File: src/rtl/arith_pkg.sv
// Shared arithmetic definitions: divider FSM states and width-dependent
// constants used for the divider's special-case results (widths up to 64).
package arith_pkg;

  typedef enum logic [1:0] {
    IDLE = 2'd0,
    CALC = 2'd1,
    FIX  = 2'd2,
    DONE = 2'd3
  } div_state_e;

  localparam int ARITH_MAX_WIDTH = 64;

  // A shift by the full 64 bits yields zero, so the subtraction still gives all ones.
  function automatic logic [ARITH_MAX_WIDTH-1:0] all_ones(input int width);
    return (64'd1 << width) - 64'd1;
  endfunction

  function automatic logic [ARITH_MAX_WIDTH-1:0] min_int(input int width);
    return 64'd1 << (width - 1);
  endfunction

endpackage

File: src/rtl/addsub.sv
// Shared adder/subtractor: result = a + b (sub=0) or a - b (sub=1).
// For subtraction, carry=1 means no borrow, i.e. a >= b as unsigned values.
module addsub #(
  parameter int WIDTH = 32
) (
  input  logic [WIDTH-1:0] a,
  input  logic [WIDTH-1:0] b,
  input  logic             sub,
  output logic [WIDTH-1:0] result,
  output logic             carry
);

  logic [WIDTH-1:0] b_eff;

  genvar gi;
  generate
    for (gi = 0; gi < WIDTH; gi++) begin : g_inv
      assign b_eff[gi] = b[gi] ^ sub;
    end
  endgenerate

  assign {carry, result} = {1'b0, a} + {1'b0, b_eff} + {{WIDTH{1'b0}}, sub};

endmodule

File: src/rtl/div_step.sv
// One combinational restoring-division step: shift in the next dividend bit,
// trial-subtract the divisor magnitude, and keep the difference if it is non-negative.
module div_step
  import arith_pkg::*;
#(
  parameter int DATA_WIDTH = 32
) (
  input  logic [DATA_WIDTH:0]   prem,
  input  logic                  next_bit,
  input  logic [DATA_WIDTH-1:0] dvs,
  output logic [DATA_WIDTH:0]   prem_new,
  output logic                  q_bit
);

  logic [DATA_WIDTH:0] shifted;
  logic [DATA_WIDTH:0] diff;
  logic                no_borrow;

  assign shifted = {prem[DATA_WIDTH-1:0], next_bit};

  addsub #(.WIDTH(DATA_WIDTH + 1)) u_sub (
    .a      (shifted),
    .b      ({1'b0, dvs}),
    .sub    (1'b1),
    .result (diff),
    .carry  (no_borrow)
  );

  // A set prem MSB means the shifted value is beyond the divisor's reach, so the subtract always succeeds.
  assign q_bit    = no_borrow | prem[DATA_WIDTH];
  assign prem_new = q_bit ? diff : shifted;

endmodule

File: src/rtl/div_seq.sv
// Iterative radix-2 restoring divider for DIV/DIVU/REM/REMU: one quotient bit
// per cycle on magnitudes, sign fix-up afterwards, special cases resolved at accept.
module div_seq
  import arith_pkg::*;
#(
  parameter int DATA_WIDTH = 32
) (
  input  logic                  clk,
  input  logic                  rst,
  input  logic                  req_valid,
  output logic                  req_ready,
  input  logic [DATA_WIDTH-1:0] dividend,
  input  logic [DATA_WIDTH-1:0] divisor,
  input  logic                  sgn,
  output logic                  rsp_valid,
  input  logic                  rsp_ready,
  output logic [DATA_WIDTH-1:0] quot,
  output logic [DATA_WIDTH-1:0] rem
);

  localparam int                    CNT_WIDTH = $clog2(DATA_WIDTH) + 1;
  localparam int                    MSB       = DATA_WIDTH - 1;
  localparam logic [DATA_WIDTH-1:0] ALL_ONES  = DATA_WIDTH'(all_ones(DATA_WIDTH));
  localparam logic [DATA_WIDTH-1:0] MIN_INT   = DATA_WIDTH'(min_int(DATA_WIDTH));
  localparam logic [CNT_WIDTH-1:0]  CNT_LOAD  = CNT_WIDTH'(DATA_WIDTH);
  localparam logic [CNT_WIDTH-1:0]  CNT_ONE   = CNT_WIDTH'(1);

  div_state_e            state_reg, state_next;
  logic [CNT_WIDTH-1:0]  cnt_reg, cnt_next;
  logic [DATA_WIDTH:0]   prem_reg, prem_next;
  logic [DATA_WIDTH-1:0] q_reg, q_next;
  logic [DATA_WIDTH-1:0] dvs_reg, dvs_next;
  logic [DATA_WIDTH-1:0] quot_reg, quot_next;
  logic [DATA_WIDTH-1:0] rem_reg, rem_next;
  logic                  neg_q_reg, neg_q_next;
  logic                  neg_r_reg, neg_r_next;
  logic                  rsp_valid_reg, rsp_valid_next;

  logic                  accept;
  logic                  div_zero;
  logic                  overflow;
  logic [DATA_WIDTH-1:0] dvd_mag;
  logic [DATA_WIDTH-1:0] dvs_mag;
  logic [DATA_WIDTH:0]   step_prem;
  logic                  step_bit;

  assign req_ready = (state_reg == IDLE);
  assign accept    = req_valid & req_ready;
  assign dvd_mag   = (sgn & dividend[MSB]) ? -dividend : dividend;
  assign dvs_mag   = (sgn & divisor[MSB])  ? -divisor  : divisor;
  assign div_zero  = (divisor == '0);
  assign overflow  = sgn & (dividend == MIN_INT) & (divisor == ALL_ONES);

  // q_reg starts as the dividend magnitude; its MSB feeds each step while quotient bits shift in at the LSB.
  div_step #(.DATA_WIDTH(DATA_WIDTH)) u_step (
    .prem     (prem_reg),
    .next_bit (q_reg[MSB]),
    .dvs      (dvs_reg),
    .prem_new (step_prem),
    .q_bit    (step_bit)
  );

  always_comb begin
    state_next     = state_reg;
    cnt_next       = cnt_reg;
    prem_next      = prem_reg;
    q_next         = q_reg;
    dvs_next       = dvs_reg;
    quot_next      = quot_reg;
    rem_next       = rem_reg;
    neg_q_next     = neg_q_reg;
    neg_r_next     = neg_r_reg;
    rsp_valid_next = rsp_valid_reg;

    case (state_reg)
      IDLE: begin
        if (accept) begin
          neg_q_next = sgn & (dividend[MSB] ^ divisor[MSB]);
          neg_r_next = sgn & dividend[MSB];
          dvs_next   = dvs_mag;
          q_next     = dvd_mag;
          prem_next  = '0;
          cnt_next   = CNT_LOAD;
          if (div_zero) begin
            quot_next      = ALL_ONES;
            rem_next       = dividend;
            rsp_valid_next = 1'b1;
            state_next     = DONE;
          end else if (overflow) begin
            quot_next      = MIN_INT;
            rem_next       = '0;
            rsp_valid_next = 1'b1;
            state_next     = DONE;
          end else begin
            state_next = CALC;
          end
        end
      end
      CALC: begin
        prem_next = step_prem;
        q_next    = {q_reg[MSB-1:0], step_bit};
        cnt_next  = cnt_reg - CNT_ONE;
        if (cnt_reg == CNT_ONE) begin
          state_next = FIX;
        end
      end
      FIX: begin
        quot_next      = neg_q_reg ? -q_reg : q_reg;
        rem_next       = neg_r_reg ? -prem_reg[MSB:0] : prem_reg[MSB:0];
        rsp_valid_next = 1'b1;
        state_next     = DONE;
      end
      DONE: begin
        if (rsp_ready) begin
          rsp_valid_next = 1'b0;
          state_next     = IDLE;
        end
      end
      default: state_next = IDLE;
    endcase
  end

  always_ff @(posedge clk or posedge rst) begin
    if (rst) begin
      state_reg     <= IDLE;
      cnt_reg       <= '0;
      prem_reg      <= '0;
      q_reg         <= '0;
      dvs_reg       <= '0;
      quot_reg      <= '0;
      rem_reg       <= '0;
      neg_q_reg     <= 1'b0;
      neg_r_reg     <= 1'b0;
      rsp_valid_reg <= 1'b0;
    end else begin
      state_reg     <= state_next;
      cnt_reg       <= cnt_next;
      prem_reg      <= prem_next;
      q_reg         <= q_next;
      dvs_reg       <= dvs_next;
      quot_reg      <= quot_next;
      rem_reg       <= rem_next;
      neg_q_reg     <= neg_q_next;
      neg_r_reg     <= neg_r_next;
      rsp_valid_reg <= rsp_valid_next;
    end
  end

  assign rsp_valid = rsp_valid_reg;
  assign quot      = quot_reg;
  assign rem       = rem_reg;

endmodule

File: config.mk
export PLATFORM = ihp-sg13g2
export DESIGN_NAME = div_seq
export DESIGN_NICKNAME = d
export VERILOG_FILES = /design/src/rtl/arith_pkg.sv /design/src/rtl/addsub.sv /design/src/rtl/div_step.sv /design/src/rtl/div_seq.sv
export SDC_FILE = /design/constraint.sdc
export NUM_CORES = 1
export LEC_CHECK = 0
export BUFFER_PORTS_ARGS = -buffer_cell sg13g2_buf_1
export CAP_MARGIN = 10
export CORE_UTILIZATION = 55
export DETAILED_ROUTE_END_ITERATION = 16
export GPL_ROUTABILITY_DRIVEN = 0
export PLACE_DENSITY = 0.78
export SLEW_MARGIN = 10
export SYNTH_ARGS = -nofsm -noshare
export SYNTH_HDL_FRONTEND = slang
export SYNTH_SLANG_ARGS = --single-unit
File: constraint.sdc
create_clock -name clk -period 3.6 [get_ports clk]
set_input_delay 0.72 -clock clk [delete_from_list [all_inputs] [get_ports clk]]
set_output_delay 0.72 -clock clk [all_outputs]
set_load 0.01 [all_outputs]
* After elaboration in Yosys (flattened, before gate mapping)
Index checks and enable logic that the tools add are counted.
Operators by class: reductions and logical operators 10, eq/ne operators 10, multiplexer cells 30, bitwise gates (word level) 40, $add $sub $neg 7
Operators with widths (count):
- $mux 32 | 11
- $pmux 32 s2 | 3
- $neg 32->32 | 4
- $mux 33 | 2
- $pmux 33 s2 | 1
- $eq 32x32->1 const B | 2
- $add 33x33->34 | 1
- $add 34x1->34 const B | 1
- $logic_not 32->1 | 1
- $not 1->1 | 32
- $pmux 6 s2 | 1
- $mux 2 | 5
- $pmux 2 s4 | 1
- $and 1x1->1 | 6
- $eq 6x1->1 const B | 1
- $mux 6 | 1
- $reduce_and 3->1 | 2
- $sub 6x1->6 const B | 1
- $eq 2x2->1 const B | 2
- $mux 1 | 4
- $ne 2x2->1 const B | 2
- $reduce_and 2->1 | 2
- $reduce_and 4->1 | 1
- $reduce_bool 2->1 | 2
- 8 further kinds | 8
Storage, ports and cells: word-level logic and storage cells 107, register bits 172, input bits 69

* Logic depth before layout (Yosys ltp)
Gate-level depths: netlist (run 1).
depth in word-level cells 7, mapped depth 19, gate-level depth less buffers 11

* Modules after synthesis
From an unflattened synthesis (run 1), not the netlist that was laid out.
Unflattened totals: cells, all modules 1838, area, all modules 25671.0 um^2
By module, submodules not included:
- div_seq | cells an instance 1121, area an instance 18033.5 um^2, instances 1
- addsub | cells an instance 677, area an instance 6929.8 um^2, instances 1
- div_step | cells an instance 40, area an instance 707.6 um^2, instances 1

* Worst setup path before layout (run 1)
OpenSTA, ideal clock, no wires.
path kind input to register, start point in dividend[1], end point reg quot_reg[1] (netlist: quot[1]), data arrival time 2.935 ns, stages 19, data required time 3.478 ns, path slack 0.543 ns, buffers on the path 8, cell sequence buf_2 -> or3_1 -> buf_1 -> nor4_2 -> nand2_1 -> or4_1 -> buf_1 -> or3_1 -> buf_1 -> or3_1 -> buf_2 -> nor4_2 -> a21oi_2 -> o21ai_1 -> buf_4 -> nor2b_2 -> buf_16 -> buf_16 -> mux2_1
On the way: longest elaborated chain between the ends 5
RTL lines:
- from (decl) | line div_seq.sv:12 | input logic [DATA_WIDTH-1:0] dividend,
- $eq 32x32->1 | line div_seq.sv:52 | assign overflow = sgn & (dividend == MIN_INT) & (divisor == ALL_ONES);
- $and 1x1->1 (2 in a row) | line div_seq.sv:52
- $ne 3x1->1 (no line)
- $reduce_and 3->1 (no line)
- to (signal assigned) | line div_seq.sv:141 | quot_reg <= quot_next;
- to (decl) | line div_seq.sv:33 | logic [DATA_WIDTH-1:0] quot_reg, quot_next;
No other way between the ends. A chain may end at the register's enable or synchronous reset.

* Worst setup path after layout (run 1)
start point in divisor[1], end point reg quot_reg[24] (netlist: quot[24])
On the way: longest elaborated chain between the ends 4, elaborated cells on any way between the ends 8
RTL lines:
- from (decl) | line div_seq.sv:13 | input logic [DATA_WIDTH-1:0] divisor,
- $eq 32x32->1 / $logic_not 32->1 (equally long branches) | line div_seq.sv:52, div_seq.sv:51
- $and 1x1->1 / $mux 32 (equally long branches) | line div_seq.sv:52, div_seq.sv:84
- $ne 3x1->1 (no line) / $mux 32 (equally long branches)
- $reduce_and 3->1 (no line) / $pmux 32 s2 (equally long branches)
Parallel ways exist; a longest one is shown, timed or not. The select of a mux whose other input is x is not followed.

==> run metrics, run 1 <==
status finished, violations left; failing checks max-fanout violations; FF-to-FF Start prem_reg[13]; number of synthesized register bits roughly 170; global-route wire length before repair 73.0 mm; insertion delay to the later sink of the worst-skew pair 0.37 ns; violation count after the first detailed-route iteration 776; pin count of the biggest net entering global routing 17; Max-slew headroom 0.801; GR Overflow Total 0; I/O Buffers 134; worst reg-to-reg path cell count 15; Slew Limit Fails 0; vias in the first global route 11,200; Setup TNS Final 0 ns; synthesized area per cell 13.9 um2; CTS resizes 0; commonest non-fill, non-tap cell in the layout buf_1; Final min period ~3.0 ns; initial antenna violation count 0; Layout Nets 1,841; yosys warns 1; sequential fraction of the synthesis area 0.360; Pwr per Cell Area 439 mW/mm2; Critical Path AT 3.27 ns; clock power share 0.178; clk_skew 0.00794 ns; Final Hold Vio Count 0; number of library cell types mapped by synthesis 33; Max-Cap Viols 0; Worst Path Max Fanout 8; Die X between 200 and 250 um; most frequent cells in the layout buf_1, nand2_1, o21ai_1; CTS Buf Count 49; Vias/cell around 6.6; dpl hpwl between 30 and 40 mm; max-fanout violation count 1; post-synthesis instance total 1,678; total power around 11,000 uW; worst min-delay path class register to register; Psw 3810 uW; area delta synth->final 6.56%; CTS Hold Bufs 0; drt pass-1 iters 5; Switching Share 0.348; CTS Sinks 172; post-CTS setup buffer count 0; f_max 0.331 GHz; I/O pins 135; Main synth FF type dfrbpq_1; row count 54; Worst R2R Setup Slack between 0.6 and 0.7 ns; CTS Buffer Depth 3; DRC Markers 0; Die Ht 241 um; Starting Density 0.557; clock-pin slew of the registers on the worst-case setup and hold paths 0.02 ns; Slew @ Worst Pin 0.500 ns; Req. time, crit path between 3 and 4 ns; WHS Endpoint quot[22]; final setup vio count 0; max reg flops 33; Pint around 7000 uW; syn nets 1,747; tap cells 0; synthesized area between 0.02 and 0.025 mm2; Clock Tree Root buf_8; WL final 46.8 mm; ratio of cells with drive above 1 in the final layout 0.0342; Final period util 0.840; Comb power frac 0.416; RSZ-0062 raised after global routing no; H-tree depth 5; Max rail drop VDD approximately 32,000 uV; sequential power share 0.406; Worst Path Class, Setup input port to register; routed wire length per instance 26.3 um; min-delay src quot[22]; core area about 0.042 mm2; ANT cells 0; leak pwr approximately 1.2 uW; crit start category input port; Crit. End Element register; DIE AREA 0.0582 mm2; DRT antenna net count 0; GRT Total Usage 0.105; CTS tree built; Hold Path Depth 1; reg2reg end prem_reg[4]; DR vias 11,700
## power groups by stage
stage / Sequential (uW) / Combinational [uW] / Clock (uW)
after detailed placement: 4470 / 4460 / 0
after global placement: 4440 / 4330 / 0
after global routing: 4540 / 5020 / 2050
after CTS: 4450 / 4490 / 1960
final: 4450 / 4560 / 1950
after floorplan: 4060 / 3950 / 0
## worst max-delay path, cell delays in order
cell and delay, ns:
buf_1 0.10, nor4_2 0.20, and4_1 0.23, nand4_1 0.20, nor4_2 0.16, nand4_1 0.18
nor4_2 0.18, and3_1 0.34, a21oi_2 0.07, o21ai_1 0.12, nor2b_2 0.23, buf_8 0.14
buf_1 0.19, mux2_1 0.21
## area by class of cell
class,count,area [um2]
flip-flops and latches,172,8430
clock inverters,12,65.3
clock buffers,49,1500
multi-input cells,1191,12400
fillers,2256,17100
inverters,75,410
repair buffers,283,2080
## per-layer routing
| metal | vias to the layer above | wire (um) | track usage |
|---|---|---|---|
| Metal5 | - | 12 | 0 |
| Metal1 | 5946 | - | - |
| Metal2 | 5315 | 23700 | 0.261 |
| Metal4 | 6 | 2450 | 0.00510 |
| Metal3 | 433 | 20600 | 0.163 |
## synth_stat cells, types with 55 or more instances
cell / n / share of area
mux2_1: 68 / 0.053
nor2_1: 91 / 0.028
xnor2_1: 89 / 0.055
nand2_1: 185 / 0.057
a21oi_1: 70 / 0.027
nand4_1: 55 / 0.026
buf_1: 212 / 0.066
xor2_1: 69 / 0.043
nand2b_1: 60 / 0.023
dfrbpq_1: 172 / 0.36
inv_1: 75 / 0.017
o21ai_1: 179 / 0.069
## worst max-delay path by stage
stage | start | to | slack, ns
after floorplan | dividend[1] | quot[1] | 0.54
after global placement | divisor[1] | quot[3] | 0.25
after detailed placement | divisor[1] | quot[24] | 0.17
after CTS | divisor[1] | quot[24] | 0.59
after global routing | divisor[1] | quot[5] | 0.37
final | divisor[1] | quot[24] | 0.58
## through the flow
stage	cell area (um2)	std cells	util	worst slack (ns)	hold WS, ns
after detailed placement	23400	1721	0.556	0.166	0.302
final	24900	1782	0.593	0.578	0.311
after global routing	24900	1782	0.593	0.367	0.321
after CTS	24900	1782	0.593	0.585	0.311
after floorplan	23400	1678	-	0.543	0.272
after global placement	23400	1721	0.556	0.250	0.294
## cells by family after synthesis
logic type | count (synthesis) | share of synthesized area
muxes | 68 | 0.0527
xor gates and xnor gates | 158 | 0.0980
DFF | 172 | 0.360
buffers and inverters | 315 | 0.108
AOI/OAI and AO/OA | 334 | 0.140
and+or+nand+nor | 631 | 0.241
Power figures use the tool's default switching activity.
==> run 2: changes to the inputs <==
Settings changed: CORE_UTILIZATION 55 to 60, PLACE_DENSITY 0.78 to 0.81.
Clock period 3.6 ns to 2.9 ns, I/O delays scaled along.
==> run 2 against run 1 <==
Compared with the run above: the run still ends with max-fanout violations unresolved; utilization is 7.1 points higher; combinational power rose by 25%; via count up 1.9%; sequential share of layout area shrank 0.36 points; sequential cell count stayed put; critical path type is now register to register; largest cell class unchanged; highest routed layer unchanged.
==> run metrics, run 2 (synthesized netlist as in run 1, its figures left out) <==
I/O Buffers 134 (unchanged); worst reg-to-reg path cell count 14 (-1); initial antenna violation count 0 (unchanged); Die Ht 232 um (-3.6%); status finished, violations left; CTS Buf Count 49 (unchanged); Hold Path Depth 2 (+1); failing checks max-fanout violations; clk_skew 0.00631 ns (-0.00163 ns); Critical Path AT 2.91 ns (-0.36 ns); Req. time, crit path 3.14 ns (-0.71 ns); Max rail drop VDD 8800 uV (-72%); Die X 232 um (-3.6%); Slowest-stage cell, CP nor4_1; Final Hold Vio Count 0 (unchanged); Pwr per Cell Area 544 mW/mm2 (+24%); Max-Cap Viols 0 (unchanged); pin count of the biggest net entering global routing 17 (unchanged); Max-slew headroom 0.839 (+0.0379); Crit. End Element register; worst min-delay path class register to register; RSZ-0062 raised after global routing no; GR Overflow Total 0 (unchanged); final setup margin 0.232 ns (-0.346 ns); WL final 48.3 mm (+3.2%); crit start category register; ANT cells 0 (unchanged); core area 0.0379 mm2 (-9.7%); CP max stage delay 0.33 ns (about the same); H-tree depth 5 (unchanged); DP Worst Slack -0.00218 ns (-0.168 ns); total power 13,700 uW (+25%); min-delay src quot[31]; Design Area, Final 0.0252 mm2 (+1.1%); CTS Buffer Depth 3 (unchanged); Worst Path Class, Setup register to register; Slew Limit Fails 0 (unchanged); global-route wire length before repair 75.5 mm (+3.3%); DR vias 11,900 (+1.9%); area delta synth->final 7.72%; CTS Sinks 172 (unchanged); DRC Markers 0 (unchanged); most frequent cells in the layout buf_1, nand2_1, o21ai_1; final setup vio count 0 (unchanged); vias in the first global route 11,200 (+0.38%); DRT antenna net count 0 (unchanged); placed insts 1,751 (+1.7%); tap cells 0 (unchanged); f_max approximately 0.37 GHz; Worst R2R Setup Slack 0.23 ns (-0.40 ns); crit-path cells nor2b_1 -> a21oi_1 -> o21ai_1 -> nand4_1 -> nor4_1 -> a221oi_1 -> nand3b_1 -> a221oi_1 -> o21ai_1 -> buf_1 -> buf_2 -> buf_1 -> nand2_1 -> nand4_1; GRT Total Usage 0.117 (+0.0119); insertion delay to the later sink of the worst-skew pair 0.37 ns (about the same); commonest non-fill, non-tap cell in the layout buf_1; Starting Density 0.617 (+0.0601); fillcell total 1,910 (-15%); routed wire length per instance 26.7 um (+1.5%); Final min period 2.67 ns; drt pass-1 iters 5 (unchanged); row count 51 (-5.6%); max reg flops 33 (unchanged); Vias/cell 6.58 (+0.21%); I/O pins 135 (unchanged); Final period util 0.920; leak pwr 0.934 uW (-22%); Slew @ Worst Pin 0.405 ns (-0.0949 ns); max-fanout violation count 1 (unchanged); dpl hpwl 38.5 mm (+1.8%); Worst Path Max Fanout 8 (unchanged); ratio of cells with drive above 1 in the final layout 0.0392 (+0.00495); DIE AREA 0.0540 mm2 (-7.1%); WHS Endpoint quot[31]; FF-to-FF Start dvs_reg[14]; Non-Filler Instances 1,812 (+1.7%); violation count after the first detailed-route iteration 975 (+26%); Layout Nets 1,871 (+1.6%); reg2reg end prem_reg[3]; post-CTS setup buffer count 0 (unchanged); clock-pin slew of the registers on the worst-case setup and hold paths 0.03 ns (about the same); placed instance area 0.0236 mm2 (+1.1%); Clock Tree Root buf_8; CTS tree built
-- run 2: how the worst max path moves through the flow --
stage,start,to,slack (ns),cells after the start
2_1_floorplan,dividend[1],quot[1],0.002,19
3_3_place_gp,dividend[5],quot[2],0.08,14
3_5_place_dp,divisor[1],rem[23],-0.002,15
4_1_cts,dvs_reg[0],prem_reg[31],0.21,13
5_1_grt,prem_reg[14],prem_reg[0],0.04,14
6_report,dvs_reg[14],prem_reg[3],0.23,14
-- run 2: cell type report --
class | count | area (um2) | share of cell area
Clock inverter | 12 | 65.3 | 0.00259
Timing Repair Buffer | 313 | 2340 | 0.0930
Clock buffer | 49 | 1500 | 0.0597
Multi-Input combinational cell | 1191 | 12500 | 0.494
Inverter | 75 | 410 | 0.0163
Sequential cell | 172 | 8430 | 0.334
-- run 2: power breakdown --
part / total, uW / internal, uW / switching (uW)
clock: 2460 / 1650 / 809
combinational: 5720 / 2480 / 3240
sequential: 5530 / 4760 / 764
-- run 2: layer usage --
| layer | up-vias | part of all wire | wire length (um) | global-route usage |
|---|---|---|---|---|
| Metal1 | 6011 | - | - | - |
| Metal2 | 5373 | 0.52 | 25200 | 0.308 |
| Metal3 | 530 | 0.41 | 19900 | 0.171 |
| Metal4 | 8 | 0.066 | 3190 | 0.00249 |
| Metal5 | - | 0.0012 | 59 | 0 |
-- run 2: repair_timing --
action,in CTS,in global routing
resized for setup,0,1
hold buffers,0,0
setup endpoints to repair,0,9
-- run 2: critical path, delay by kind of cell, from the launching register on --
family	cells	cell delay [ns]
buffers and inverters	3	0.43
and+or+nand+nor	6	1.11
DFF	1	0.24
AOI/OAI and AO/OA	5	0.76
-- run 2: per-stage QoR --
step	TNS, ns	utilization	hold WS, ns
final	0	0.664	0.299
after CTS	0	0.664	0.305
after floorplan	0	-	0.272
after global placement	0	0.623	0.294
after detailed placement	-0.00218	0.623	0.295
after global routing	0	0.664	0.321
==> run 3: changes to the inputs <==
Clock period 2.9 ns to 3 ns, I/O delays scaled along.
==> run 3 against run 2 <==
Compared with the run above: the run still ends with max-fanout violations unresolved; utilization fell by 0.17 points; clock skew rose by 0.0070 ns; non-clock buffer count fell by 8; critical path type unchanged; critical endpoint unchanged; highest routed layer unchanged.
==> run metrics, run 3 (synthesized netlist as in run 1, its figures left out) <==
Worst Path Max Fanout 7 (-1); crit start category register; CTS Buf Count 49 (unchanged); worst hold margin 0.311 ns (+0.0113 ns); max-fanout violation count 1 (unchanged); CP delay by family, top compound AO/OA/AOI/OAI gates; routed wire length per instance 26.4 um (-1.1%); H-tree depth 5 (unchanged); tap cells 0 (unchanged); core area 0.0379 mm2 (unchanged); CTS Hold Bufs 0 (unchanged); clk_skew 0.0134 ns (+0.00705 ns); Pwr per Cell Area 525 mW/mm2 (-3.4%); CTS resizes 0 (unchanged); most frequent cells in the layout buf_1, nand2_1, o21ai_1; GR Overflow Total 0 (unchanged); Critical Path AT 2.93 ns (+0.02 ns); Storage cell area 0.00843 mm2 (unchanged); Final min period 2.69 ns (+0.0260 ns); final setup vio count 0 (unchanged); Req. time, crit path 3.24 ns (+0.10 ns); row count 51 (unchanged); crit-path cells nor2b_1 -> nor2_1 -> a221oi_1 -> a21o_1 -> a21o_1 -> a221oi_1 -> nand3b_1 -> a221oi_1 -> o21ai_1 -> buf_2 -> buf_1 -> buf_1 -> nand2_1 -> nand4_1; Starting Density 0.617 (unchanged); GRT Total Usage 0.115 (-0.00170); f_max 0.371 GHz (-0.97%); Clock Tree Root buf_8; initial antenna violation count 0 (unchanged); Layout Nets 1,863 (-0.43%); ANT cells 0 (unchanged); CP max stage delay 0.28 ns (-0.05 ns); CTS Buffer Depth 3 (unchanged); Setup TNS Final 0 ns (unchanged); DP Worst Slack 0.0230 ns (+0.0252 ns); Final period util 0.898 (-0.0220); pin count of the biggest net entering global routing 17 (unchanged); ratio of cells with drive above 1 in the final layout 0.0394 (+0.000174); post-CTS setup buffer count 0 (unchanged); Vias/cell 6.65 (+1.0%); worst min-delay path class register to register; DRT antenna net count 0 (unchanged); Max rail drop VDD 9790 uV (+11%); CTS Sinks 172 (unchanged); Multi-input gate area 0.0124 mm2 (about the same); Worst Path Class, Setup register to register; DIE AREA 0.0540 mm2 (unchanged); leak pwr 0.952 uW (+2.0%); global-route wire length before repair 74.7 mm (-1.0%); Slew @ Worst Pin 0.399 ns (-0.00618 ns); drt pass-1 iters 5 (unchanged); Die X 232 um (unchanged); DR vias 12,000 (+0.58%); Crit. End Element register; Max-slew headroom 0.841 (+0.00246); max reg flops 33 (unchanged); DRC Markers 0 (unchanged); I/O pins 135 (unchanged); status finished, violations left; CTS tree built; WL final 47.6 mm (-1.5%); Max-Cap Viols 0 (unchanged); Slowest-stage cell, CP nor2b_1; clock-pin slew of the registers on the worst-case setup and hold paths 0.03 ns (about the same); commonest non-fill, non-tap cell in the layout buf_1; vias in the first global route 11,400 (+1.9%); final setup margin 0.306 ns (+0.0740 ns); Buf+Inv Stages, Crit Path 3 (unchanged); dpl hpwl 38.1 mm (-1.1%); I/O Buffers 134 (unchanged); Final Hold Vio Count 0 (unchanged); violation count after the first detailed-route iteration 875 (-10%); Die Ht 232 um (unchanged); failing checks max-fanout violations; fillcell total 1,874 (-1.9%); insertion delay to the later sink of the worst-skew pair 0.38 ns (about the same); Slew Limit Fails 0 (unchanged); area delta synth->final 7.45%; Metal4 WL 3.13 mm (-1.8%); wire length on Metal2 24.1 mm (-4.3%); RSZ-0062 raised after global routing no; Metal3 wire len 20.3 mm (+2.0%); CP dominant cell by count a221oi_1
run 3: final timing paths:
check	start	to	slack [ns]	cells after the start
max	dvs_reg[0]	prem_reg[3]	0.31	14
min	quot[8]	quot[8]	0.31	1
max reg2reg	dvs_reg[0]	prem_reg[3]	0.31	14
min reg2reg	quot[8]	quot[8]	0.31	1
max in group asynchronous	rst	rem[20]	1.76	5
min in group asynchronous	rst	rem[0]	0.69	3
run 3: per-layer routing:
layer,vias up,share of wire,GRT usage
Metal1,5991,-,-
Metal2,5462,0.51,0.293
Metal3,529,0.43,0.174
Metal4,9,0.066,0.00539
Metal5,-,0.0017,0
run 3: power breakdown:
group,internal [uW],switching (uW)
clock network,1590,768
logic,2400,3120
registers,4610,716
total,8600,4610
run 3: cell type report:
type	instances	area share
clock buffers	49	0.0598
clock inverters	12	0.00260
inverters	75	0.0163
multi-input cells	1191	0.495
flip-flops and latches	172	0.335
repair buffers	305	0.0908
run 3: through the flow:
stage | cells | area (um2) | utilization | total power (uW)
2_1_floorplan | 1678 | 23400 | - | 9610
3_3_place_gp | 1743 | 23600 | 0.621 | 10500
3_5_place_dp | 1743 | 23600 | 0.621 | 10700
4_1_cts | 1804 | 25100 | 0.663 | 13100
5_1_grt | 1804 | 25100 | 0.663 | 14000
6_report | 1804 | 25100 | 0.663 | 13200
run 3: worst register-to-register path: cells and delay by family (launching register included):
family | cells | stage delay, ns
AO/OA/AOI/OAI | 6 | 1.20
AND/OR/NAND/NOR | 5 | 0.75
buffers and inverters | 3 | 0.40
flip-flops | 1 | 0.22
